<file path="src/rtl/sgm_bcd_rx_pkg.sv">
// Shared segment-pattern constants and FSM state type for the segment readback path.
// The BCD-to-segment encoder uses the same constants, so encoder and decoder cannot drift apart.
package sgm_bcd_rx_pkg;

    // Active-high segment patterns, bit0 = a ... bit6 = g
    localparam logic [6:0] SGM_0     = 7'h3F;
    localparam logic [6:0] SGM_1     = 7'h06;
    localparam logic [6:0] SGM_2     = 7'h5B;
    localparam logic [6:0] SGM_3     = 7'h4F;
    localparam logic [6:0] SGM_4     = 7'h66;
    localparam logic [6:0] SGM_5     = 7'h6D;
    localparam logic [6:0] SGM_6     = 7'h7D;
    localparam logic [6:0] SGM_7     = 7'h07;
    localparam logic [6:0] SGM_8     = 7'h7F;
    localparam logic [6:0] SGM_9     = 7'h6F;
    localparam logic [6:0] SGM_BLANK = 7'h00;

    localparam logic [3:0] BCD_BAD   = 4'hF;

    typedef enum logic [1:0] {
        ST_IDLE    = 2'd0,
        ST_COLLECT = 2'd1,
        ST_HOLD    = 2'd2
    } rx_state_t;

endpackage

</file>
<file path="src/rtl/sgm_bcd.sv">
// Combinational 7-segment to BCD decoder, the exact inverse of bcd_sgm.
// Unknown patterns (blank included) decode to BCD_BAD with valid low.
module sgm_bcd
    import sgm_bcd_rx_pkg::*;
(
    input  logic [6:0] sgm,
    output logic       valid,
    output logic [3:0] bcd
);

    always_comb begin
        valid = 1'b1;
        bcd   = 4'h0;
        case (sgm)
            SGM_0:   bcd = 4'd0;
            SGM_1:   bcd = 4'd1;
            SGM_2:   bcd = 4'd2;
            SGM_3:   bcd = 4'd3;
            SGM_4:   bcd = 4'd4;
            SGM_5:   bcd = 4'd5;
            SGM_6:   bcd = 4'd6;
            SGM_7:   bcd = 4'd7;
            SGM_8:   bcd = 4'd8;
            SGM_9:   bcd = 4'd9;
            default: begin
                valid = 1'b0;
                bcd   = BCD_BAD;
            end
        endcase
    end

endmodule

</file>
<file path="src/rtl/sgm_bcd_rx.sv">
// Segment-stream receiver: decodes strobed 7-segment patterns, assembles N_DIG digits
// into a frame and offers it on a valid/ready output with an invalid-pattern flag.
module sgm_bcd_rx
    import sgm_bcd_rx_pkg::*;
#(
    parameter int N_DIG       = 4,
    parameter bit SGM_ACT_LOW = 1'b0
)(
    input  logic                 ck,
    input  logic                 rst_s,
    input  logic [6:0]           sgm,
    input  logic                 stb,
    input  logic                 frm,
    input  logic                 out_rdy,
    output logic                 out_vld,
    output logic [4*N_DIG-1:0]   bcd_val,
    output logic                 err,
    output logic                 ovr
);

    localparam int W  = 4 * N_DIG;
    localparam int CW = $clog2(N_DIG + 1);

    logic [6:0]     sgm_hi;
    logic           dig_ok;
    logic [3:0]     dig;
    rx_state_t      state;
    logic [CW-1:0]  cnt;
    logic [W-1:0]   shreg;
    logic [W-1:0]   shreg_nxt;
    logic           err_acc;
    logic           begin_frame;

    assign sgm_hi = SGM_ACT_LOW ? ~sgm : sgm;

    sgm_bcd u_dec (
        .sgm   (sgm_hi),
        .valid (dig_ok),
        .bcd   (dig)
    );

    assign shreg_nxt = (shreg << 4) | W'(dig);

    // A start marker opens a new frame anywhere except in HOLD, where it needs the handshake too
    assign begin_frame = stb && frm && ((state != ST_HOLD) || out_rdy);

    always_ff @(posedge ck) begin
        if (rst_s) begin
            state   <= ST_IDLE;
            cnt     <= '0;
            shreg   <= '0;
            err_acc <= 1'b0;
            bcd_val <= '0;
            out_vld <= 1'b0;
            err     <= 1'b0;
            ovr     <= 1'b0;
        end else begin
            ovr <= 1'b0;
            case (state)
                ST_IDLE: ;
                ST_COLLECT: begin
                    if (stb && !frm) begin
                        if (cnt == CW'(N_DIG - 1)) begin
                            bcd_val <= shreg_nxt;
                            err     <= err_acc | ~dig_ok;
                            out_vld <= 1'b1;
                            cnt     <= '0;
                            state   <= ST_HOLD;
                        end else begin
                            shreg   <= shreg_nxt;
                            err_acc <= err_acc | ~dig_ok;
                            cnt     <= cnt + CW'(1);
                        end
                    end
                end
                ST_HOLD: begin
                    if (out_rdy) begin
                        out_vld <= 1'b0;
                        state   <= ST_IDLE;
                    end else if (stb) begin
                        ovr <= 1'b1;
                    end
                end
                default: state <= ST_IDLE;
            endcase

            // Placed last so a frame start overrides the per-state updates above
            if (begin_frame) begin
                shreg   <= W'(dig);
                cnt     <= CW'(1);
                err_acc <= ~dig_ok;
                if (N_DIG == 1) begin
                    bcd_val <= W'(dig);
                    err     <= ~dig_ok;
                    out_vld <= 1'b1;
                    state   <= ST_HOLD;
                end else begin
                    state   <= ST_COLLECT;
                end
            end
        end
    end

endmodule

</file>
<file path="config.mk">
export PLATFORM = asap7
export DESIGN_NAME = sgm_bcd_rx
export DESIGN_NICKNAME = d
export VERILOG_FILES = /design/src/rtl/sgm_bcd_rx_pkg.sv /design/src/rtl/sgm_bcd.sv /design/src/rtl/sgm_bcd_rx.sv
export SDC_FILE = /design/constraint.sdc
export NUM_CORES = 1
export LEC_CHECK = 0
export BUFFER_PORTS_ARGS = -buffer_cell BUFx2_ASAP7_75t_R
export CORE_MARGIN = 1
export CORE_UTILIZATION = 61
export CORNER = WC
export CTS_CLUSTER_DIAMETER = 20
export CTS_CLUSTER_SIZE = 25
export DETAILED_ROUTE_END_ITERATION = 6
export PLACE_DENSITY = 0.95
export SYNTH_ARGS = -nofsm -noshare
export SYNTH_HDL_FRONTEND = slang
export SYNTH_SLANG_ARGS = --single-unit
</file>
<file path="constraint.sdc">
# times in ps, capacitances in fF
create_clock -name ck -period 900 [get_ports ck]
set_input_delay 180 -clock ck [delete_from_list [all_inputs] [get_ports ck]]
set_output_delay 180 -clock ck [all_outputs]
set_load 1 [all_outputs]
</file>
[After elaboration in Yosys (flattened, before gate mapping)]
Index checks and enable logic that the tools add are counted.
Word-level totals
  register bits after elaboration: 37
  latch bits: 0
  bits in writable memories: 0
  memory bits (read-only): 0
  bits of input ports: 12
  output and inout bits: 19
  word-level logic and storage cells: 84
  memories kept: 0
Cells by class
  add/subtract/negate cells: 1
  multiply operators: 0
  div/mod/pow operators: 0
  magnitude comparators: 0
  equal/unequal tests: 22
  shift-type cells: 0
  mux-type cells: 24
  bitwise operators: 6
  reduce and logical (&&, ||, !) cells: 20
Operators by type and width (count)
  equality test 7 bit, second input constant: 7
  case mux 4 bit (10 select lines): 1
  two-way mux 4 bit: 4
  OR 16 x 4 -> 16 bit: 1
  equality test 7 x 3 -> 1 bit, second input constant: 2
  two-way mux 1 bit: 13
  inequality test 2 bit, second input constant: 6
  AND reduction 4 bit: 3
  OR reduction 10 bit: 1
  inequality test 3 bit, second input constant: 3
  AND reduction 3 bit: 3
  equality test 7 x 6 -> 1 bit, second input constant: 1
  two-way mux 2 bit: 3
  case mux 2 bit (3 select lines): 1
  nonzero test 2 bit: 3
  inverter 1 bit: 4
  AND reduction 2 bit: 2
  adder 3 x 1 -> 3 bit, second input constant: 1
  equality test 3 x 2 -> 1 bit, second input constant: 1
  logical AND 1 bit: 3
  two-way mux 3 bit: 1
  OR reduction 3 bit: 1
  equality test 2 x 1 -> 1 bit, second input constant: 1
  equality test 2 bit, second input constant: 1
  6 further kinds: 6

[Depth between registers and ports, before layout]
Gate-level depths: netlist of the first run.
  depth in word-level cells: 9
  mapped depth: 7
  mapped depth without buffers: 5

[Cells and area by module]
From an unflattened synthesis of the first run, not the netlist that was laid out.
Unflattened totals
  cell total of the unflattened synthesis: 233
  area total of the unflattened synthesis: 28.504 um2
By module, submodules not included
  sgm_bcd_rx: times used 1, cells an instance 199, area each 25.325 um2, seq. area each 10.789 um2
  sgm_bcd: times used 1, cells an instance 34, area each 3.178 um2, seq. area each 0.000 um2

[Least setup slack after synthesis of the first run]
OpenSTA, ideal clock, no wires.
  path kind: in2reg
  start: input stb
  end: register bcd_val[1]
  library setup time: 28.3 ps
  data arrival time: 472.4 ps
  data required time: 871.7 ps
  setup slack: 399.3 ps
  stages on the path: 6
  buffers on the path: 1
  cells stage by stage: INVx1 > OR5x1 > NOR3x1 > BUFx2 > AND3x1 > OA21x2
Between the ends
  longest elaborated chain between the ends: 2
RTL lines
  start, declared: line sgm_bcd_rx.sv:12  | input logic stb,
  logical AND 1 bit: line sgm_bcd_rx.sv:62  | if (stb && !frm) begin
  AND reduction 3 bit (no source line)
  end signal, assigned: line sgm_bcd_rx.sv:64  | bcd_val <= shreg_nxt;
  end signal, assigned: line sgm_bcd_rx.sv:93  | bcd_val <= W'(dig);
  end, declared: line sgm_bcd_rx.sv:16  | output logic [4*N_DIG-1:0] bcd_val,
No other way between the ends.
A chain may end at the register's enable or synchronous reset.

[Worst setup path after layout of the first run]
  start: input stb
  end: register bcd_val[2]
Same word-level chain as after synthesis.

==> summary.txt, run 1 <==
STA
  – Fmax: 2020 MHz
  – Final setup fails: 0
  – Worst Tran Pin Value: 244 ps
  – Final Hold Vio Count: 0
  – Max-slew headroom: 23.8%
  – Tightest hold margin: 90.7 ps
  – Layout Skew: 6.20 ps
  – Count of pins over their slew limit: 0
  – Crit path time final: 494 ps
  – Total negative slack: 0 ps
  – RSZ-0062 raised after global routing: false
  – Crit share post-route: 54.9%

Synthesis
  – Seq/Total Area, Yosys: 40.3%
  – Yosys warnings: 1
  – Main synth FF type: DFFHQNx1
  – Syn avg cell area: 0.122 um^2
  – Yosys top cell area share: 40.3%
  – Synth area leaders: DFFHQNx1 40%, OA211x2 10%, NAND2x1 8.2%
  – Number of library cell types mapped by synthesis: 24
  – Largest family of logic cells by synthesized area: simple AND/OR/NAND/NOR gates
  – #FFs+latches synth: 37
  – Adder-Cell Fraction of Synth Area: 0%
  – Syn Inst Count: 219
  – Post-synthesis xor/xnor area fraction: 1.20%
  – Net Count, Synth: 231
  – Ys async rst share: 0%
  – Compound-gate portion of the synthesized area: 20.4%
  – Synth Cell Area: 26.8 um^2
  – Simple-gate share of the synthesized area: 22.9%
  – Synth area leader: DFFHQNx1

Critical path
  – Crit path largest cell delay: 131 ps
  – Data required, critical path: 972 ps
  – Crit-path leading delay family: simple AND/OR/NAND/NOR gates
  – Critical Path, Cell by Cell: BUFx2 -> INVx1 -> OR5x1 -> OR3x1 -> OR2x2 -> OA211x2
  – CP arrival: 567 ps
  – Crit. path cell count: 6
  – Worst setup SP type: input port
  – Worst setup EP type: flop
  – R2R depth: 5
  – CP bufs+invs: 2
  – Slowest CP cell: OR3x1
  – Critical Path Fanout Max: 19
  – Crit path kind: in2reg

Global route
  – Vias in the first global route: 1,549
  – First-pass GRT wire length: 652 um
  – GRT Util Overall: 6.64%
  – Largest net degree at the start of global routing: 24
  – Global route overflow: 0

Clocking
  – Clock root cell: BUFx2
  – Post-cts gate resize count: 0
  – CTS clk-pin slew, worst paths: 47 ps
  – CTS tree: built
  – Setup Buffers After CTS: 0
  – Worst-skew pair later-pin latency: 76 ps
  – Max Buffers Root-to-Sink: 2
  – Num CTS Buffers: 5
  – Level count of the clock H-tree: 2
  – Hold Buf Count CTS: 0
  – TritonCTS Sinks: 37

Place
  – Routability-driven placement congestion ratio: 0.503
  – Placed cell count: 268
  – Post-DP HPWL: 286 um
  – I/O Buffers: 30

Finish
  – Ant. Diodes: 0
  – Most frequent cells in the layout: 38 x INVx1, 37 x DFFHQNx1, 36 x BUFx2
  – NumNets Final: 239
  – Share of layout cells above drive strength 1: 38.8%
  – Area Growth Syn to Fin: 6.76%
  – Non-Filler Instances: 275
  – Final core occ: 66.9%
  – Commonest non-fill, non-tap cell in the layout: INVx1

Floorplan
  – Initial Util: 62.7%
  – Die Width: 8.62 um
  – Io pins: 31
  – Area of the core: 42.7 um^2
  – Die Ht: 8.62 um
  – Placement row count: 24
  – Die ar.: 74.3 um^2

Detailed routing
  – Routed Antenna Nets: 0
  – Routed length per instance: 1.41 um
  – DRC viols: 0
  – DRT Pass-1 Iters: 2
  – Vias: 1,744
  – 1st-iter DRT viols: 26
  – Total wire length: 389 um
  – Via/cell ratio: 6.34

Hold path
  – Min-Delay Path Class: reg2reg
  – Hold depth: 1

Power and ir drop
  – Power Total: 0.0000643 W
  – Pleak: 366 nW
  – Cell Pwr Density: 2250 nW/um^2
  – Peak VDD IR: 0.570 mV

Run
  – MaxCap Viol Count: 0

Status
  – Status: finished, final reports clean
-- synth_stat cells, drive strengths merged, types with 5 or more instances --
library cell  instances
AND2                  7
AND3                  6
AND4                  5
AO21                  5
BUF                  29
DFFHQN               37
INV                  39
NAND2                25
NOR2                  5
OA21                 11
OA211                24
OR2                   5
OR3                   5
-- per-layer routing --
| metal | wire length [um] | global-route usage [%] | part of all wire [%] | vias to the layer above |
|---|---|---|---|---|
| M1 | - | - | - | 720 |
| M2 | 162 | 14.8 | 42 | 934 |
| M3 | 181 | 12.2 | 47 | 74 |
| M4 | 38 | 3.76 | 9.8 | 16 |
| M5 | 7 | 1.77 | 1.8 | 0 |
| M6 | 0 | 0 | 0 | 0 |
| M7 | 0 | 0 | 0 | - |
-- worst register-to-register path, stage by stage (launching register included) --
cell and delay [ps]:
DFFHQNx1 107, INVx2 26, OR5x1 93, OR3x1 131
OR2x2 65, OA211x2 53
-- registers in the layout, summed over array words and instances (netlist names) --
name and flops:
shreg 12, out_vld 1, err_acc 1, cnt 3
ovr 1, state 2, bcd_val 16, err 1
-- stage by stage --
| stage | setup slack (ps) | cell area (um^2) |
|---|---|---|
| after floorplan | 399 | 26.8 |
| after global placement | 333 | 28.0 |
| after detailed placement | 326 | 28.0 |
| after CTS | 410 | 28.6 |
| after global routing | 401 | 28.6 |
| final | 406 | 28.6 |
-- final timing paths --
kind,slack [ps],startpoint,endpoint
worst min-delay path,91,bcd_val[0],bcd_val[0]
worst max-delay path,406,stb,bcd_val[2]
worst min register to register,91,bcd_val[0],bcd_val[0]
worst max register to register,424,state[1],bcd_val[2]
-- cell type report --
class | instances | area [um^2]
inverters | 39 | 1.72
repair buffers | 30 | 2.19
well taps | 48 | 1.40
fillers | 212 | 14.1
flip-flops and latches | 37 | 10.8
clock buffers | 7 | 0.554
multi-input cells | 114 | 11.9
-- where the power goes --
group          leakage, nW  internal [W]  switching, W
combinational          263    0.00000264    0.00000317
clock                 7.54    0.00000686     0.0000114
sequential            95.1     0.0000391   0.000000744
-- kinds of logic after synthesis --
family	Yosys count
AO/OA/AOI/OAI	46
XOR/XNOR	2
buffers and inverters	68
flip-flops	37
AND/OR/NAND/NOR	66
(Power assumes the default switching activity.)
==> run 2, diff against run 1 <==
- CORE_UTILIZATION: 61 -> 57
- PLACE_DENSITY: 0.95 -> 0.91
- clock period: 900 -> 460 ps (I/O delays scaled with it)
==> run 2 against run 1 <==
  * Sequential share of layout area shrank 0.92 points
  * Critical path depth is the same
  * Power grew 120%
  * Clock power grew to 2.9 times the previous value
  * Final area grew 2.5%
  * Count of clock-buffer cells in the layout is the same
  * Final cell count grew 1.8%
==> summary.txt, run 2 (synthesis results as in run 1) <==
Clocking
  – CTS tree: built
  – Num CTS Buffers: 5
  – TritonCTS Sinks: 37
  – Post-cts gate resize count: 0
  – Level count of the clock H-tree: 2
  – Max Buffers Root-to-Sink: 2
  – Setup Buffers After CTS: 0
  – Clock root cell: BUFx2
  – CTS clk-pin slew, worst paths: 51 ps
  – Worst-skew pair later-pin latency: 78 ps
  – Hold Buf Count CTS: 0

Detailed routing
  – DRT Pass-1 Iters: 4
  – Via/cell ratio: 6.21
  – Vias: 1,740
  – Total wire length: 413 um
  – Routed length per instance: 1.48 um
  – Routed Antenna Nets: 0
  – DRC viols: 0
  – 1st-iter DRT viols: 43

Finish
  – Commonest non-fill, non-tap cell in the layout: INVx1
  – Area Growth Syn to Fin: 9.43%
  – Max reg flops: 16
  – FF+latch area: 10.8 um^2
  – NumNets Final: 242
  – Multi-input logic area: 11.9 um^2
  – Non-Filler Instances: 280
  – Most frequent cells in the layout: 38 x INVx1, 37 x DFFHQNx1, 37 x BUFx2
  – Largest Register: bcd_val
  – Ant. Diodes: 0
  – Share of layout cells above drive strength 1: 39.6%
  – Fillers: 250
  – Top flop regs: bcd_val (16), shreg (12), cnt (3)

Critical path
  – Crit path kind: reg2reg
  – Worst setup EP type: flop
  – Crit path largest cell delay: 107 ps
  – CP bufs+invs: 2
  – Data required, critical path: 518 ps
  – CP arrival: 491 ps
  – Crit-path leading delay family: simple AND/OR/NAND/NOR gates
  – Slowest CP cell: DFFHQNx1
  – Critical Path Fanout Max: 15
  – Worst setup SP type: flop
  – Worst R2R Setup Slack: 27 ps
  – Critical Path, Cell by Cell: INVx2 -> OR5x1 -> OR3x1 -> BUFx6f -> NAND2x1 -> OA211x2

STA
  – Layout Skew: 6.52 ps
  – Final setup fails: 0
  – Count of pins over their slew limit: 0
  – Crit share post-route: 94.0%
  – Worst Tran Pin Value: 154 ps
  – Total negative slack: 0 ps
  – Crit path time final: 433 ps
  – Max-slew headroom: 52.0%
  – Final Hold Vio Count: 0
  – RSZ-0062 raised after global routing: false
  – Fmax: 2310 MHz

Floorplan
  – Die Ht: 8.85 um
  – Die Width: 8.85 um
  – Die ar.: 78.3 um^2
  – Area of the core: 45.9 um^2
  – Initial Util: 58.3%
  – Placement row count: 25
  – Io pins: 31

Run
  – MaxCap Viol Count: 0

Place
  – Placed cell count: 273
  – Post-DP HPWL: 318 um
  – I/O Buffers: 30
  – Routability-driven placement congestion ratio: 0.499

Global route
  – First-pass GRT wire length: 695 um
  – Largest net degree at the start of global routing: 17
  – Vias in the first global route: 1,689
  – Global route overflow: 0
  – GRT Util Overall: 6.99%

Hold path
  – Min-Delay Path Class: in2reg

Power and ir drop
  – Peak VDD IR: 2.01 mV
  – Pleak: 383 nW
  – Cell Pwr Density: 4880 nW/um^2

Status
  – Status: finished, final reports clean
[run 2: cell count changes in the layout (fill, tap and decap cells not counted)]
| cell | before | now |
|---|---|---|
| BUFx24 | 0 | 1 |
| BUFx2 | 36 | 37 |
| BUFx6f | 0 | 1 |
[run 2: cell type report]
class / instances / area share, %
sequential: 37 / 36.9
clock buffer: 7 / 3.14
tap: 50 / 4.98
inverter: 39 / 5.88
timing repair buffer: 33 / 8.47
multi-input combinational: 114 / 40.7
[run 2: worst reg2reg max path: cells and delay by family, from the launching register on]
| kind | cells | stage delay (ps) |
|---|---|---|
| DFF | 1 | 107 |
| buffers and inverters | 2 | 74 |
| AOI/OAI and AO/OA | 1 | 41 |
| and+or+nand+nor | 3 | 191 |
[run 2: where the power goes]
group          switching, W  internal, W  total (W)
clock network     0.0000243    0.0000288  0.0000531
registers        0.00000147    0.0000764  0.0000780
logic            0.00000624   0.00000524  0.0000118
total             0.0000320     0.000110   0.000143
[run 2: final timing paths]
| kind | to | cells past startpoint | from |
|---|---|---|---|
| worst min-delay path | ovr | 2 | stb |
| worst max register to register | bcd_val[13] | 6 | state[1] |
| worst max-delay path | bcd_val[13] | 6 | state[1] |
| worst min register to register | bcd_val[0] | 1 | bcd_val[0] |
[run 2: metal layers]
| layer | track usage (%) | wire [um] |
|---|---|---|
| M2 | 14.2 | 152 |
| M3 | 14.3 | 205 |
| M5 | 2.90 | 15 |
| M4 | 2.50 | 40 |
| M6 | 0 | 0 |
| M7 | 0 | 0 |
[run 2: per-stage QoR]
stage / power (W) / hold slack (ps) / instance area [um^2] / utilization, % / worst slack (ps)
3_5_place_dp: 0.0000929 / 90.5 / 28.4 / 61.7 / 14.7
4_1_cts: 0.000143 / 34.8 / 29.3 / 63.7 / 28.2
3_3_place_gp: 0.0000927 / 92.9 / 28.4 / 61.7 / 19.7
2_1_floorplan: 0.0000902 / 85.5 / 26.8 / - / 38.5
6_report: 0.000143 / 35.6 / 29.3 / 63.7 / 27.5
5_1_grt: 0.000146 / 29.9 / 29.3 / 63.7 / 10.1
==> run 3, diff against run 2 <==
- clock period: 460 -> 495 ps (I/O delays scaled with it)
==> run 3 against run 2 <==
  * Utilization up 0.51 points
  * First-iteration DRC count down 33%
  * Combinational power down 8%
  * Critical path type unchanged
  * Highest routed layer unchanged
==> summary.txt, run 3 (synthesis results as in run 1) <==
Status
  – Status: finished, final reports clean

Critical path
  – CP arrival: 497 ps
  – Crit path kind: reg2reg
  – Slowest CP cell: DFFHQNx1
  – Worst setup EP type: flop
  – Worst R2R Setup Slack: 54 ps
  – Critical Path Fanout Max: 15
  – R2R depth: 6
  – Crit path largest cell delay: 108 ps
  – Critical Path, Cell by Cell: INVx2 -> OR5x1 -> OR3x1 -> BUFx3 -> NAND2x1 -> OA211x2
  – R2r endpoint: bcd_val[13]
  – RR Startpoint: state[1]
  – Worst setup SP type: flop
  – Data required, critical path: 552 ps

Finish
  – Top flop regs: bcd_val (16), shreg (12), cnt (3)
  – Max reg flops: 16
  – Non-Filler Instances: 281
  – Area Growth Syn to Fin: 10.3%
  – Fillers: 247
  – Most frequent cells in the layout: 38 x INVx1, 37 x DFFHQNx1, 37 x BUFx2
  – Ant. Diodes: 0
  – NumNets Final: 242
  – FF+latch area: 10.8 um^2
  – Design area: 29.5 um^2
  – Commonest non-fill, non-tap cell in the layout: INVx1
  – Multi-input logic area: 11.9 um^2
  – Final core occ: 64.3%
  – Share of layout cells above drive strength 1: 39.8%
  – Largest Register: bcd_val

Global route
  – Vias in the first global route: 1,618
  – Global route overflow: 0
  – Largest net degree at the start of global routing: 17
  – First-pass GRT wire length: 682 um
  – GRT Util Overall: 6.91%

Clocking
  – CTS tree: built
  – Num CTS Buffers: 5
  – Worst-skew pair later-pin latency: 79 ps
  – Max Buffers Root-to-Sink: 2
  – Post-cts gate resize count: 0
  – Setup Buffers After CTS: 0
  – CTS clk-pin slew, worst paths: 53 ps
  – Level count of the clock H-tree: 2
  – Clock root cell: BUFx2
  – Hold Buf Count CTS: 0
  – TritonCTS Sinks: 37

STA
  – Final Hold Vio Count: 0
  – RSZ-0062 raised after global routing: false
  – Fmax: 2270 MHz
  – Count of pins over their slew limit: 0
  – Total negative slack: 0 ps
  – Max-slew headroom: 62.6%
  – Layout Skew: 8.30 ps
  – Crit share post-route: 89.0%
  – Final setup fails: 0
  – Crit path time final: 441 ps
  – Worst Tran Pin Value: 120 ps

Detailed routing
  – Total wire length: 411 um
  – Routed length per instance: 1.46 um
  – DRT Pass-1 Iters: 3
  – Vias: 1,707
  – Via/cell ratio: 6.07
  – Routed Antenna Nets: 0
  – 1st-iter DRT viols: 29
  – DRC viols: 0

Floorplan
  – Placement row count: 25
  – Die Ht: 8.85 um
  – Area of the core: 45.9 um^2
  – Initial Util: 58.3%
  – Die ar.: 78.3 um^2
  – Io pins: 31
  – Die Width: 8.85 um

Hold path
  – Hold Path Sink: ovr
  – Hold Startpoint: stb
  – Hold depth: 2
  – Min-Delay Path Class: in2reg

Place
  – I/O Buffers: 30
  – Placed cell count: 273
  – Routability-driven placement congestion ratio: 0.514
  – Post-DP HPWL: 311 um
  – Area post-placement: 28.3 um^2

Power and ir drop
  – Power Total: 0.000144 W
  – Pleak: 387 nW
  – Peak VDD IR: 1.55 mV
  – Cell Pwr Density: 4870 nW/um^2

Run
  – MaxCap Viol Count: 0
[run 3: worst max-delay path by stage]
| stage | start | endpoint | slack [ps] | cells after the start |
|---|---|---|---|---|
| 3_3_place_gp | stb | bcd_val[11] | 41 | 7 |
| 6_report | state[1] | bcd_val[13] | 54 | 6 |
| 2_1_floorplan | state[1] | bcd_val[1] | 73 | 6 |
| 4_1_cts | state[1] | bcd_val[11] | 55 | 6 |
| 5_1_grt | state[1] | bcd_val[7] | 45 | 6 |
| 3_5_place_dp | stb | bcd_val[11] | 37 | 7 |
[run 3: cell type report]
cell class	instances	area share, %
Inverter	39	5.83
Sequential cell	37	36.6
Clock buffer	8	4.10
Tap cell	50	4.94
Multi-Input combinational cell	114	40.4
Timing Repair Buffer	33	8.20
[run 3: where the power goes]
part	internal (W)	total, W	switching, W
sequential	0.0000710	0.0000725	0.00000136
clock	0.0000371	0.0000604	0.0000232
combinational	0.00000487	0.0000109	0.00000578
total	0.000113	0.000144	0.0000304
[run 3: metal layers]
metal | global-route usage (%) | part of all wire, % | wire length, um | up-vias
M2 | 14.3 | 39 | 159 | 872
M6 | 0 | 0 | 0 | 0
M5 | 2.73 | 3.2 | 13 | 0
M3 | 13.6 | 49 | 202 | 86
M4 | 2.93 | 9.0 | 37 | 22
M1 | - | - | - | 727
M7 | 0 | 0 | 0 | -
[run 3: metrics by stage]
| step | setup slack, ps | hold slack [ps] |
|---|---|---|
| 3_5_place_dp | 37.5 | 94.9 |
| 2_1_floorplan | 73.5 | 85.5 |
| 5_1_grt | 44.7 | 37.3 |
| 6_report | 54.5 | 43.0 |
| 4_1_cts | 55.4 | 41.1 |
| 3_3_place_gp | 41.5 | 95.9 |
[run 3: critical path: cells and delay by family, from the launching register on]
kind	cells	cell delay, ps
and+or+nand+nor	3	184
DFF	1	108
buffers and inverters	2	84
AOI/OAI and AO/OA	1	41
